$ cat src/rtl/led_pattern_sequencer_if.sv
// Command pulses from the button front end and the resulting LED display state.
interface led_pattern_sequencer_if #(
    parameter int LED_W = 16
) ();
    logic             mode_next;
    logic             speed_up;
    logic             speed_down;
    logic             pause_toggle;
    logic [LED_W-1:0] led_out;
    logic [1:0]       mode;
    logic [1:0]       speed;
    logic             paused;
    logic             step_strobe;

    modport master (
        output mode_next, speed_up, speed_down, pause_toggle,
        input  led_out, mode, speed, paused, step_strobe
    );

    modport slave (
        input  mode_next, speed_up, speed_down, pause_toggle,
        output led_out, mode, speed, paused, step_strobe
    );
endinterface

$ cat src/rtl/led_pattern_sequencer.sv
// LED bank sequencer: selectable pattern modes and step rates with pause/resume.
// A prescaler makes base ticks; a per-speed divider on those ticks decides when led_out steps.
module led_pattern_sequencer #(
    parameter int BASE_DIV = 1_250_000,
    parameter int LED_W    = 16
) (
    input logic                     clk,
    input logic                     reset_n,
    led_pattern_sequencer_if.slave  bus
);
    localparam int PRE_W = (BASE_DIV > 1) ? $clog2(BASE_DIV) : 1;
    localparam logic [PRE_W-1:0] PRE_LAST = PRE_W'(BASE_DIV - 1);

    localparam logic [1:0] MODE_ROT_L   = 2'd0;
    localparam logic [1:0] MODE_ROT_R   = 2'd1;
    localparam logic [1:0] MODE_BOUNCE  = 2'd2;
    localparam logic [1:0] MODE_BIN_CNT = 2'd3;

    localparam logic DIR_LEFT  = 1'b0;
    localparam logic DIR_RIGHT = 1'b1;

    logic [LED_W-1:0] led_q, led_d, led_step;
    logic [1:0]       mode_q, mode_d;
    logic [1:0]       speed_q, speed_d;
    logic             paused_q, paused_d;
    logic             strobe_q, strobe_d;
    logic [PRE_W-1:0] pre_q, pre_d;
    logic [2:0]       step_cnt_q, step_cnt_d;
    logic             dir_q, dir_d, dir_step;

    logic [2:0] div_last;
    logic       run;
    logic       base_tick;
    logic       step_due;
    logic       speed_inc;
    logic       speed_dec;

    always_comb begin
        unique case (speed_q)
            2'd0:    div_last = 3'd7;
            2'd1:    div_last = 3'd3;
            2'd2:    div_last = 3'd1;
            default: div_last = 3'd0;
        endcase
    end

    // Counting stops in the same cycle a pause is requested, so a step can never
    // land while paused; a resume pulse counts immediately.
    assign run       = ~paused_d;
    assign base_tick = run && (pre_q == PRE_LAST);
    assign step_due  = base_tick && (step_cnt_q == div_last);
    assign speed_inc = bus.speed_up && !bus.speed_down && (speed_q != 2'd3);
    assign speed_dec = bus.speed_down && !bus.speed_up && (speed_q != 2'd0);

    always_comb begin
        led_step = led_q;
        dir_step = dir_q;
        unique case (mode_q)
            MODE_ROT_L: led_step = {led_q[LED_W-2:0], led_q[LED_W-1]};
            MODE_ROT_R: led_step = {led_q[0], led_q[LED_W-1:1]};
            MODE_BOUNCE: begin
                // Turn on the end bit itself so each end value appears only once.
                if (dir_q == DIR_LEFT) begin
                    if (led_q[LED_W-1]) begin
                        dir_step = DIR_RIGHT;
                        led_step = led_q >> 1;
                    end else begin
                        led_step = led_q << 1;
                    end
                end else begin
                    if (led_q[0]) begin
                        dir_step = DIR_LEFT;
                        led_step = led_q << 1;
                    end else begin
                        led_step = led_q >> 1;
                    end
                end
            end
            MODE_BIN_CNT: led_step = led_q + LED_W'(1);
        endcase
    end

    always_comb begin
        led_d      = led_q;
        mode_d     = mode_q;
        speed_d    = speed_q;
        paused_d   = paused_q ^ bus.pause_toggle;
        strobe_d   = 1'b0;
        pre_d      = pre_q;
        step_cnt_d = step_cnt_q;
        dir_d      = dir_q;

        if (speed_inc) begin
            speed_d = speed_q + 2'd1;
        end else if (speed_dec) begin
            speed_d = speed_q - 2'd1;
        end

        if (bus.mode_next) begin
            mode_d     = mode_q + 2'd1;
            led_d      = (mode_q == MODE_BOUNCE) ? '0 : LED_W'(1);
            dir_d      = DIR_LEFT;
            pre_d      = '0;
            step_cnt_d = '0;
        end else begin
            if (run) begin
                pre_d = (pre_q == PRE_LAST) ? '0 : pre_q + PRE_W'(1);
            end
            if (step_due) begin
                step_cnt_d = '0;
                led_d      = led_step;
                dir_d      = dir_step;
                strobe_d   = 1'b1;
            end else if (base_tick) begin
                step_cnt_d = step_cnt_q + 3'd1;
            end
            if (speed_inc || speed_dec) begin
                step_cnt_d = '0;
            end
        end
    end

    always_ff @(posedge clk or negedge reset_n) begin
        if (!reset_n) begin
            led_q      <= LED_W'(1);
            mode_q     <= MODE_ROT_L;
            speed_q    <= 2'd0;
            paused_q   <= 1'b0;
            strobe_q   <= 1'b0;
            pre_q      <= '0;
            step_cnt_q <= 3'd0;
            dir_q      <= DIR_LEFT;
        end else begin
            led_q      <= led_d;
            mode_q     <= mode_d;
            speed_q    <= speed_d;
            paused_q   <= paused_d;
            strobe_q   <= strobe_d;
            pre_q      <= pre_d;
            step_cnt_q <= step_cnt_d;
            dir_q      <= dir_d;
        end
    end

    assign bus.led_out     = led_q;
    assign bus.mode        = mode_q;
    assign bus.speed       = speed_q;
    assign bus.paused      = paused_q;
    assign bus.step_strobe = strobe_q;
endmodule

$ cat src/flat_wrapper.sv
// flat-port wrapper written by rule: the top's interface ports become plain ports
module led_pattern_sequencer_flat 
#(
    parameter int BASE_DIV = 1_250_000,
    parameter int LED_W    = 16
)
  (clk, reset_n, bus_mode_next, bus_speed_up, bus_speed_down, bus_pause_toggle, bus_led_out, bus_mode, bus_speed, bus_paused, bus_step_strobe);
  led_pattern_sequencer_if #(.LED_W(LED_W)) bus_i ();
  input logic clk;
  input logic reset_n;
  input wire logic [$bits(bus_i.mode_next)-1:0] bus_mode_next;
  input wire logic [$bits(bus_i.speed_up)-1:0] bus_speed_up;
  input wire logic [$bits(bus_i.speed_down)-1:0] bus_speed_down;
  input wire logic [$bits(bus_i.pause_toggle)-1:0] bus_pause_toggle;
  output wire logic [$bits(bus_i.led_out)-1:0] bus_led_out;
  output wire logic [$bits(bus_i.mode)-1:0] bus_mode;
  output wire logic [$bits(bus_i.speed)-1:0] bus_speed;
  output wire logic [$bits(bus_i.paused)-1:0] bus_paused;
  output wire logic [$bits(bus_i.step_strobe)-1:0] bus_step_strobe;
  assign bus_i.mode_next = bus_mode_next;
  assign bus_i.speed_up = bus_speed_up;
  assign bus_i.speed_down = bus_speed_down;
  assign bus_i.pause_toggle = bus_pause_toggle;
  assign bus_led_out = bus_i.led_out;
  assign bus_mode = bus_i.mode;
  assign bus_speed = bus_i.speed;
  assign bus_paused = bus_i.paused;
  assign bus_step_strobe = bus_i.step_strobe;
  led_pattern_sequencer #(.BASE_DIV(BASE_DIV), .LED_W(LED_W)) u_core (.clk(clk), .reset_n(reset_n), .bus(bus_i));
endmodule
$ cat config.mk
export PLATFORM = asap7
export DESIGN_NAME = led_pattern_sequencer_flat
export DESIGN_NICKNAME = d
export VERILOG_FILES = /design/src/rtl/led_pattern_sequencer_if.sv /design/src/rtl/led_pattern_sequencer.sv /design/src/flat_wrapper.sv
export SDC_FILE = /design/constraint.sdc
export NUM_CORES = 1
export LEC_CHECK = 0
export ABC_AREA = 1
export BUFFER_PORTS_ARGS = -buffer_cell BUFx2_ASAP7_75t_R
export CORE_ASPECT_RATIO = 0.9
export CORE_MARGIN = 1
export CORE_UTILIZATION = 60
export CORNER = BC
export CTS_CLUSTER_DIAMETER = 15
export DETAILED_ROUTE_END_ITERATION = 16
export GPL_ROUTABILITY_DRIVEN = 1
export PLACE_DENSITY = 0.85
export SLEW_MARGIN = 20
export SYNTH_ARGS = -nofsm -noshare
export SYNTH_HDL_FRONTEND = slang
export SYNTH_SLANG_ARGS = --single-unit
$ cat constraint.sdc
# times in ps, capacitances in fF
create_clock -name clk -period 580 [get_ports clk]
set_input_delay 174 -clock clk [delete_from_list [all_inputs] [get_ports clk]]
set_output_delay 174 -clock clk [all_outputs]
set_load 5 [all_outputs]
After elaboration in Yosys (flattened, before gate mapping)
Index checks and enable logic that the tools add are counted.
{"block": "word_totals", "ff_bits": 47, "inputBits": 6, "out_inout_bits": 22, "wordCells": 67}
{"block": "classes", "add_sub_neg": 6, "n_eq_ne": 9, "mux": 25, "bitwise_logic": 2, "n_reduce_logical": 17}
{"operator": "16-bit two-way mux", "count": 5}
{"operator": "16-bit case mux with 4 select lines", "count": 1}
{"operator": "21-bit two-way mux", "count": 3}
{"operator": "21-bit by 1-bit adder with 21-bit output (second input constant)", "count": 1}
{"operator": "21-bit equality test (second input constant)", "count": 1}
{"operator": "16-bit by 1-bit adder with 16-bit output (second input constant)", "count": 1}
{"operator": "3-bit two-way mux", "count": 4}
{"operator": "1-bit two-way mux", "count": 9}
{"operator": "3-bit case mux with 3 select lines", "count": 1}
{"operator": "2-bit nonzero test", "count": 4}
{"operator": "2-bit equality test (second input constant)", "count": 3}
{"operator": "1-bit logical AND", "count": 6}
{"operator": "2-bit by 1-bit adder with 2-bit output (second input constant)", "count": 2}
{"operator": "2-bit by 1-bit equality test with 1-bit output (second input constant)", "count": 2}
{"operator": "2-bit logical NOT", "count": 2}
{"operator": "2-bit two-way mux", "count": 2}
{"operator": "2-bit inequality test (second input constant)", "count": 2}
{"operator": "4-bit nonzero test", "count": 1}
{"operator": "3-bit by 1-bit adder with 3-bit output (second input constant)", "count": 1}
{"operator": "3-bit equality test", "count": 1}
{"operator": "1-bit logical NOT", "count": 2}
{"operator": "2-bit AND reduction", "count": 1}
{"operator": "2-bit by 1-bit subtractor with 2-bit output (second input constant)", "count": 1}
{"operator": "1-bit logical OR", "count": 1}
{"operator": "other kinds (2)", "count": 2}

Logic depth before layout (Yosys ltp)
Gate-level depths: netlist (run 1).
{"block": "logic_depth", "ltp_word": 7, "ltp_mapped": 11, "depth_no_buf": 11}

Worst setup path before layout (run 1)
No wires, ideal clock.
{"block": "synth_path", "path_type": "input-to-reg", "start": "input port bus_mode_next", "end": "register u_core.pre_q[12]", "setup_ps": 14.9, "t_arrival_ps": 317.0, "required_ps": 565.1, "setup_slack_ps": 248.1, "path_stages": 7, "n_path_buf": 1, "path_cell_list": "BUFx3 INVx1 NAND2x1 INVx2 NOR2x1 INVx1 AND3x1"}
{"block": "synth_via", "elab_chain_cells": 1, "word_cells_on_any_way": 2, "classes_between": "eq/ne: 1; mux: 1"}
{"element": "from (decl)", "line": "flat_wrapper.sv:11", "text": "input wire logic [$bits(bus_i.mode_next)-1:0] bus_mode_next;"}
{"element": "2-bit inequality test (no source line) / 21-bit two-way mux (equally long branches)"}
{"element": "to (signal assigned)", "line": "led_pattern_sequencer.sv:139", "text": "pre_q <= pre_d;"}
{"element": "to (decl)", "line": "led_pattern_sequencer.sv:27", "text": "logic [PRE_W-1:0] pre_q, pre_d;"}
Several ways; a longest one is shown, not always the timed one.
A chain may end at the register's enable or synchronous reset.

Worst setup path in the final report (run 1)
{"block": "layout_path", "start": "input port bus_mode_next", "end": "register u_core.pre_q[9]"}
Same word-level chain as after synthesis.

==> flow_metrics.py, run 1 <==
metrics = {
    "floorplanning": {
        "fp.dieH_um": 11.0,
        "die_area_um2": 131,
        "die_w_um": 12.0,
        "ios": 28,
        "num_rows": 32,
        "initial_core_util_pct": 62.7,
        "core_um2": 85.4,
    },
    "timing": {
        "grt_setup_unrepaired": "false",
        "period_share_pct": 61.2,
        "final.setup.tns_ps": 0,
        "timing.final.hold_violations": 0,
        "maxSlewViolCount": 0,
        "hold_slack_ps": 40.1,
        "setup_violations": 0,
        "fin_crit_ps": 355,
        "worst_slew_pin_slew_ps": 154,
        "fin_ws_ps": 225,
        "fin_skew_ps": 4.37,
        "clock.fmax_mhz": 2820,
        "relSlewSlack_pct": 51.9,
    },
    "global_routing": {
        "grtUsageTotal_pct": 9.43,
        "grt_pass1_wl_um": 1620,
        "grt_pass1_vias": 3480,
        "overflow": 0,
        "grt_max_degree": 48,
    },
    "setup_path": {
        "cpPeakStageDelay_ps": 53,
        "slowest_stage": "INVx1",
        "r2r_start": "u_core.bus.led_out[0]$_DFFE_PN1P_",
        "crit_path_end_kind": "register",
        "path_max_fanout": 14,
        "startpoint_type": "input pin",
        "required_ps": 607,
        "startpoint": "bus_mode_next",
        "cp_cell_sequence": "BUFx2, INVx1, NAND2x1, INVx2, NOR2x1, INVx1, AND3x1",
        "worst_ep_arrival_time_ps": 382,
        "crit_type": "input pin to register",
        "crit_path_frequent_cell": "INVx1",
    },
    "status": {
        "status": "finished clean",
    },
    "place": {
        "dpl_cell_area_um2": 58.5,
        "place.gp.congestion": 0.580,
        "dp.cells": 553,
        "post-dp-hpwl_um": 754,
        "port-buffer-count": 27,
        "place_ws_ps": 186,
    },
    "detailed_routing": {
        "wl_per_cell_um": 1.74,
        "detail_route.wirelength_um": 976,
        "postRouteAntennaNets": 0,
        "dr.pass1.iters": 4,
        "wl_m2_um": 377,
        "route.m3.wl_um": 461,
        "dr_wl_m4_um": 124,
        "vias_per_cell": 6.84,
        "drc": 0,
        "drtIter0Drc": 72,
        "dr_total_vias": 3831,
    },
    "layout": {
        "layout_commonest_cell": "NAND2x1",
        "layout-drive-gt1-share_pct": 18.5,
        "post-route-util_pct": 69.5,
        "nNetsFinal": 502,
        "syn_to_final_growth_pct": 10.8,
        "final_cell_mix": "73 x NAND2x1, 57 x INVx1, 56 x NOR2x1",
        "diodes": 0,
        "postLayoutCellArea_um2": 59.3,
        "stdcell_count": 560,
    },
    "synth": {
        "synth_area_leader_cell": "DFFASRHQNx1",
        "yosysSeqAreaShare_pct": 33.3,
        "synth_area_leaders": "DFFASRHQNx1 33%, NAND2x1 12%, NOR2x1 9.2%, OAI21x1 5.9%, INVx1 4.7%",
        "syn-cell-area_um2": 53.5,
        "synthDistinctLibCells": 36,
        "yosysTopAreaCellShare_pct": 33.3,
        "synth_seq_cells": 47,
        "synth_ff_type": "DFFASRHQNx1",
        "async_reset_ff_share_pct": 100,
        "yosysWarnings": 1,
        "synthCells": 426,
        "avgSynthCellArea_um2": 0.126,
    },
    "clock_network": {
        "cts.sinks": 47,
        "path_clk_slew_ps": 30,
        "cts_max_path_buffers": 2,
        "insertion_delay_ps": 42,
        "tritoncts": "done",
        "cts_buffers": 5,
        "cts_max_level": 2,
        "root_buffer": "BUFx2",
        "postCtsSetupBuffers": 0,
        "cts_resized": 0,
        "hold_buffers": 0,
    },
    "flow_run": {
        "drv_cap": 0,
    },
    "pwr": {
        "total_power_uw": 364,
        "power_density_nw_per_um2": 6140,
        "ir_worst_vdd_v": 0.00196,
        "p_leak_nw": 29.7,
    },
    "min_path": {
        "worstHoldPathType": "register to register",
        "min_from": "u_core.bus.led_out[6]$_DFFE_PN0P_",
    },
}
sequential cells by signal (all words and copies together) (netlist names):
signal                  cells
u_core.bus.step_strobe      1
u_core.dir_q                1
u_core.bus.mode             2
u_core.step_cnt_q           3
u_core.pre_q               21
u_core.bus.speed            2
u_core.bus.paused           1
u_core.bus.led_out         16
logic make-up after synthesis:
kind of cell	share of synthesized area, %
simple gates	35.2
xor+xnor	3.90
flops	33.3
compound gates	20.0
other cells	0.0817
buf+inv	7.46
area by class of cell:
type	count	area, um2
clock buffers	7	0.773
fillers	488	26.1
inverters	67	3.15
multi-input cells	301	31.7
flip-flops and latches	47	17.8
well taps	64	1.87
tie cells	47	2.06
repair buffers	27	1.97
critical path: cells and delay by family:
kind / cells / cell delay (ps)
buf+inv: 4 / 118
simple gates: 3 / 82
power breakdown:
part | internal (mW) | total [mW] | switching [mW]
clock network | 0.0312 | 0.0692 | 0.0379
logic | 0.0635 | 0.185 | 0.121
registers | 0.0906 | 0.110 | 0.0193
total | 0.185 | 0.364 | 0.179
synth_stat cells, types with 3 or more instances:
cell type / number
AND2x2: 14
AND3x1: 22
AO21x1: 25
AOI21x1: 12
AOI221x1: 3
AOI22x1: 7
BUFx2: 6
DFFASRHQNx1: 47
INVx1: 57
INVx2: 7
NAND2x1: 73
NAND2x2: 4
NAND3x1: 10
NOR2x1: 56
NOR2x2: 3
OA211x2: 3
OA21x2: 5
OAI21x1: 27
OAI22x1: 5
OR2x2: 3
OR4x1: 6
XNOR2x2: 3
XOR2x2: 10
path summary, 6_finish.rpt:
check	depth (start not counted)	end	slack, ps
worst max register to register	9	u_core.bus.led_out[11]$_DFFE_PN0P_	330
min in group asynchronous	1	u_core.bus.paused$_DFF_PN0_	160
worst min register to register	1	u_core.bus.led_out[6]$_DFFE_PN0P_	40
worst max-delay path	7	u_core.pre_q[9]$_DFFE_PN0P_	225
max in group asynchronous	1	u_core.bus.led_out[0]$_DFFE_PN1P_	364
worst min-delay path	1	u_core.bus.led_out[6]$_DFFE_PN0P_	40
metal layers:
layer	track usage, %	part of all wire (%)
M2	24.6	39
M3	17.9	47
M4	2.08	13
M5	1.69	1.3
M6	0	0
M7	0	0
(Power assumes the default switching activity.)
==> run 2, diff against run 1 <==
Settings changed: CORE_UTILIZATION 60 to 55, PLACE_DENSITY 0.85 to 0.82.
Clock period 580 ps to 310 ps, I/O delays scaled along.
==> run 2 against run 1 <==
Compared with the run above: highest routed layer unchanged; non-clock buffer count is 4 higher; combinational power is 89% higher; die area is 7.5% higher; flip-flop and latch count stayed put; utilization is 7.0 points lower; largest power group unchanged; clock power is 37% higher; routed wire length is 2.6% higher; clock skew is 0.13 ps higher.
==> flow_metrics.py, run 2 (same netlist as run 1, synthesis figures left out) <==
metrics = {
    "clock_network": {
        "tritoncts": "done",
        "cts_resized": 0,
        "cts.sinks": 47,
        "postCtsSetupBuffers": 0,
        "hold_buffers": 0,
        "cts_max_path_buffers": 2,
        "cts_max_level": 2,
        "path_clk_slew_ps": 28,
        "cts_buffers": 5,
        "root_buffer": "BUFx2",
        "insertion_delay_ps": 41,
    },
    "setup_path": {
        "r2r_cells": 9,
        "crit_family": "flip-flops",
        "crit_path_end_kind": "output port",
        "startpoint_type": "register",
        "path_buf_inv": 2,
        "required_ps": 217,
        "crit_cells": 2,
        "r2r_start": "u_core.bus.led_out[0]$_DFFE_PN1P_",
        "cpPeakStageDelay_ps": 75,
        "crit-reg2reg-capture": "u_core.bus.led_out[11]$_DFFE_PN0P_",
        "cp_cell_sequence": "INVx1, BUFx2",
        "slowest_stage": "DFFASRHQNx1",
        "path_max_fanout": 11,
        "startpoint": "u_core.bus.mode[0]$_DFFE_PN0P_",
        "endpoint": "bus_mode[0]",
        "reg2reg_setup_slack_ps": 58,
        "crit_type": "register to output port",
        "worst_ep_arrival_time_ps": 168,
    },
    "pwr": {
        "p_int_uw": 317,
        "pwr-share-comb_pct": 53.8,
        "total_power_uw": 651,
        "p_clk_share_pct": 14.6,
        "switching_share_pct": 51.3,
        "switchingPower_uw": 334,
        "p_leak_nw": 29.7,
        "ir_worst_vdd_v": 0.00355,
        "power_density_nw_per_um2": 11000,
        "power_frac_seq_pct": 31.6,
    },
    "layout": {
        "final_cell_mix": "73 x NAND2x1, 57 x INVx1, 56 x NOR2x1",
        "fillers": 537,
        "diodes": 0,
        "post-route-util_pct": 62.4,
        "layout_commonest_cell": "NAND2x1",
        "nNetsFinal": 506,
        "layout-drive-gt1-share_pct": 19.0,
        "top_register": "u_core.pre_q",
        "stdcell_count": 567,
        "largest_reg_flops": 21,
        "syn_to_final_growth_pct": 11.0,
    },
    "global_routing": {
        "use_m4_pct": 2.27,
        "grt_max_degree": 30,
        "use_m3_pct": 16.0,
        "gr-usage-m2_pct": 24.1,
        "grt_pass1_vias": 3450,
        "overflow": 0,
        "busiest_layer": "M2",
        "grt_pass1_wl_um": 1640,
        "grtUsageTotal_pct": 8.96,
    },
    "timing": {
        "fin_skew_ps": 4.50,
        "timing.final.hold_violations": 0,
        "relSlewSlack_pct": 65.6,
        "final.setup.tns_ps": 0,
        "grt_setup_unrepaired": "false",
        "worst_slew_pin_slew_ps": 110,
        "maxSlewViolCount": 0,
        "fin_crit_ps": 261,
        "setup_violations": 0,
        "period_share_pct": 84.3,
        "hold_slack_ps": 40.5,
        "clock.fmax_mhz": 3830,
    },
    "detailed_routing": {
        "dr.pass1.iters": 3,
        "wl_per_cell_um": 1.77,
        "drtIter0Drc": 73,
        "dr_total_vias": 3825,
        "drc": 0,
        "vias_per_cell": 6.75,
        "detail_route.wirelength_um": 1000,
        "postRouteAntennaNets": 0,
    },
    "floorplanning": {
        "fp.dieH_um": 11.4,
        "num_rows": 34,
        "initial_core_util_pct": 56.2,
        "die_area_um2": 141,
        "ios": 28,
        "core_um2": 95.2,
        "die_w_um": 12.4,
    },
    "min_path": {
        "worstHoldPathType": "register to register",
    },
    "place": {
        "place.gp.congestion": 0.563,
        "post-dp-hpwl_um": 797,
        "port-buffer-count": 27,
        "dp.cells": 561,
    },
    "flow_run": {
        "drv_cap": 0,
    },
    "status": {
        "status": "finished clean",
    },
}
[run 2: through the flow]
| stage | setup slack (ps) | instance area [um2] |
|---|---|---|
| 6_report | 48.7 | 59.4 |
| 5_1_grt | 42.1 | 59.4 |
| 4_1_cts | 48.2 | 59.4 |
| 3_5_place_dp | 46.5 | 59.0 |
| 3_3_place_gp | 48.7 | 59.0 |
| 2_1_floorplan | 59.1 | 55.5 |
[run 2: worst min-delay path by stage]
stage | start | to | slack [ps] | depth (start not counted)
after floorplan | u_core.bus.led_out[6]$_DFFE_PN0P_ | u_core.bus.led_out[6]$_DFFE_PN0P_ | 38 | 1
after global placement | u_core.bus.led_out[6]$_DFFE_PN0P_ | u_core.bus.led_out[6]$_DFFE_PN0P_ | 40 | 1
after detailed placement | u_core.bus.led_out[6]$_DFFE_PN0P_ | u_core.bus.led_out[6]$_DFFE_PN0P_ | 40 | 1
after CTS | u_core.bus.led_out[6]$_DFFE_PN0P_ | u_core.bus.led_out[6]$_DFFE_PN0P_ | 40 | 1
after global routing | u_core.bus.led_out[6]$_DFFE_PN0P_ | u_core.bus.led_out[6]$_DFFE_PN0P_ | 41 | 1
final | u_core.bus.led_out[6]$_DFFE_PN0P_ | u_core.bus.led_out[6]$_DFFE_PN0P_ | 40 | 1
[run 2: final cells by class]
cell class | count | area (um2) | area share, %
Multi-Input combinational cell | 301 | 31.7 | 53.3
Sequential cell | 47 | 17.8 | 30.0
Inverter | 67 | 3.15 | 5.30
Timing Repair Buffer | 31 | 2.32 | 3.90
Tie cell | 47 | 2.06 | 3.46
Tap cell | 68 | 1.98 | 3.34
Clock buffer | 6 | 0.437 | 0.736
[run 2: layer usage]
layer	vias to the layer above	routed length (um)
M7	-	0
M6	0	0
M5	0	22
M4	24	123
M3	226	443
M2	2111	411
M1	1464	-
[run 2: power by group through the flow]
stage	registers, mW	logic [mW]	clock network (mW)
final	0.206	0.350	0.0950
after global routing	0.208	0.364	0.102
after CTS	0.206	0.349	0.0964
after detailed placement	0.211	0.348	0
after global placement	0.210	0.344	0
after floorplan	0.195	0.319	0
==> run 3, diff against run 2 <==
Clock period 310 ps to 229 ps, I/O delays scaled along.
==> run 3 against run 2 <==
Compared with the run above: flip-flop and latch count unchanged; worst setup slack worse by 42 ps; global-route usage rose by 0.42 points; non-clock buffer count increased by 30; clock power is 35% higher; cell count grew 5.3%; utilization is 2.9 points higher; sequential power is 30% higher; hold slack got worse by 12 ps; sequential share of layout area fell by 1.3 points; total power up 42%; critical path depth is 1 higher; critical endpoint is now bus_led_out[0]; highest routed layer unchanged.
==> flow_metrics.py, run 3 (same netlist as run 1, synthesis figures left out) <==
metrics = {
    "setup_path": {
        "required_ps": 160,
        "startpoint_type": "register",
        "crit_type": "register to output port",
        "r2r_cells": 10,
        "crit_path_end_kind": "output port",
        "worst_ep_arrival_time_ps": 154,
        "path_max_fanout": 6,
    },
    "clock_network": {
        "insertion_delay_ps": 42,
        "path_clk_slew_ps": 31,
        "tritoncts": "done",
        "cts.sinks": 47,
        "cts_max_path_buffers": 2,
        "cts_max_level": 2,
        "cts_buffers": 5,
        "cts_resized": 0,
        "root_buffer": "BUFx2",
    },
    "layout": {
        "final_cell_mix": "73 x NAND2x1, 57 x INVx1, 56 x NOR2x1",
        "diodes": 0,
        "stdcell_count": 597,
        "top_register": "u_core.pre_q",
        "largest_reg_flops": 21,
        "layout-drive-gt1-share_pct": 23.6,
        "layout_commonest_cell": "NAND2x1",
        "syn_to_final_growth_pct": 16.2,
        "nNetsFinal": 536,
        "fillers": 513,
        "postLayoutCellArea_um2": 62.2,
    },
    "detailed_routing": {
        "drtIter0Drc": 101,
        "top_layer": "M5",
        "route.m3.wl_um": 492,
        "dr_wl_m4_um": 119,
        "wl_per_cell_um": 1.72,
        "drc": 0,
        "vias_per_cell": 6.58,
        "wl_m2_um": 388,
        "postRouteAntennaNets": 0,
        "dr_total_vias": 3927,
        "dr.pass1.iters": 4,
        "detail_route.wirelength_um": 1030,
    },
    "floorplanning": {
        "die_w_um": 12.4,
        "initial_core_util_pct": 56.2,
        "fp.dieH_um": 11.4,
        "core_um2": 95.2,
        "die_area_um2": 141,
        "ios": 28,
        "num_rows": 34,
    },
    "timing": {
        "maxSlewViolCount": 0,
        "relSlewSlack_pct": 76.4,
        "setup_violations": 0,
        "hold_slack_ps": 28.9,
        "timing.final.hold_violations": 0,
        "clock.fmax_mhz": 4500,
        "period_share_pct": 97.1,
        "worst_slew_pin_slew_ps": 75.5,
        "fin_crit_ps": 222,
        "fin_skew_ps": 4.80,
        "final.setup.tns_ps": 0,
    },
    "global_routing": {
        "grt_pass1_vias": 3661,
        "grt_pass1_wl_um": 1720,
        "overflow": 0,
        "grtUsageTotal_pct": 9.37,
        "grt_max_degree": 29,
    },
    "place": {
        "dpl_cell_area_um2": 61.2,
        "place.gp.congestion": 0.577,
        "post-dp-hpwl_um": 824,
        "dp.cells": 585,
        "port-buffer-count": 27,
    },
    "flow_run": {
        "drv_cap": 0,
    },
    "pwr": {
        "power_density_nw_per_um2": 14900,
        "ir_worst_vdd_v": 0.00564,
        "p_leak_nw": 33.2,
    },
    "status": {
        "status": "finished clean",
    },
    "min_path": {
        "worstHoldPathType": "input pin to asynchronous set/reset pin",
    },
}
run 3: cell count changes in the layout (fill, tap and decap cells not counted):
cell	change
BUFx3	+28
BUFx6f	+2
run 3: area by class of cell:
class                   instances  area [um2]  area share, %
repair buffers                 61        5.06           8.14
flip-flops and latches         47        17.8           28.7
tie cells                      47        2.06           3.31
inverters                      67        3.15           5.07
clock buffers                   6       0.437          0.704
well taps                      68        1.98           3.19
multi-input cells             301        31.7           50.9
run 3: path summary, 6_finish.rpt:
path / startpoint / end / slack (ps)
worst min register to register: u_core.bus.led_out[6]$_DFFE_PN0P_ / u_core.bus.led_out[6]$_DFFE_PN0P_ / 42
worst max register to register: u_core.pre_q[4]$_DFFE_PN0P_ / u_core.bus.led_out[14]$_DFFE_PN0P_ / 9
worst min-delay path: reset_n / u_core.bus.led_out[5]$_DFFE_PN0P_ / 29
max in group asynchronous: reset_n / u_core.pre_q[7]$_DFFE_PN0P_ / 144
min in group clk: u_core.bus.led_out[6]$_DFFE_PN0P_ / u_core.bus.led_out[6]$_DFFE_PN0P_ / 42
worst max-delay path: u_core.bus.led_out[0]$_DFFE_PN1P_ / bus_led_out[0] / 7
run 3: layer usage:
metal	up-vias	GRT usage [%]
M1	1524	-
M2	2130	23.4
M3	249	18.6
M4	24	1.78
M5	0	1.84
M6	0	0
M7	-	0
run 3: power breakdown:
part | switching [mW] | total (mW) | internal, mW | leakage [nW]
Combinational | 0.327 | 0.528 | 0.201 | 28.1
Clock | 0.0930 | 0.128 | 0.0354 | 0.261
Sequential | 0.0385 | 0.268 | 0.229 | 4.80
Total | 0.459 | 0.925 | 0.466 | 33.2
run 3: repair_timing:
item                                    in CTS  in global routing
hold buffers                                 0                  0
setup buffers                                0                  6
endpoints found under the setup margin       0                 12
run 3: worst max-delay path, stage by stage, from the launching register on:
cell         delay (ps)
DFFASRHQNx1          54
BUFx3                23
INVx1                13
BUFx2                22
run 3: through the flow:
stage | worst slack (ps) | utilization (%) | power (mW)
final | 6.60 | 65.3 | 0.925
after global routing | -0.0507 | 65.3 | 0.960
after CTS | 3.78 | 64.8 | 0.924
after detailed placement | 1.82 | 64.3 | 0.798
after global placement | 3.85 | 64.3 | 0.793
after floorplan | 2.41 | - | 0.696
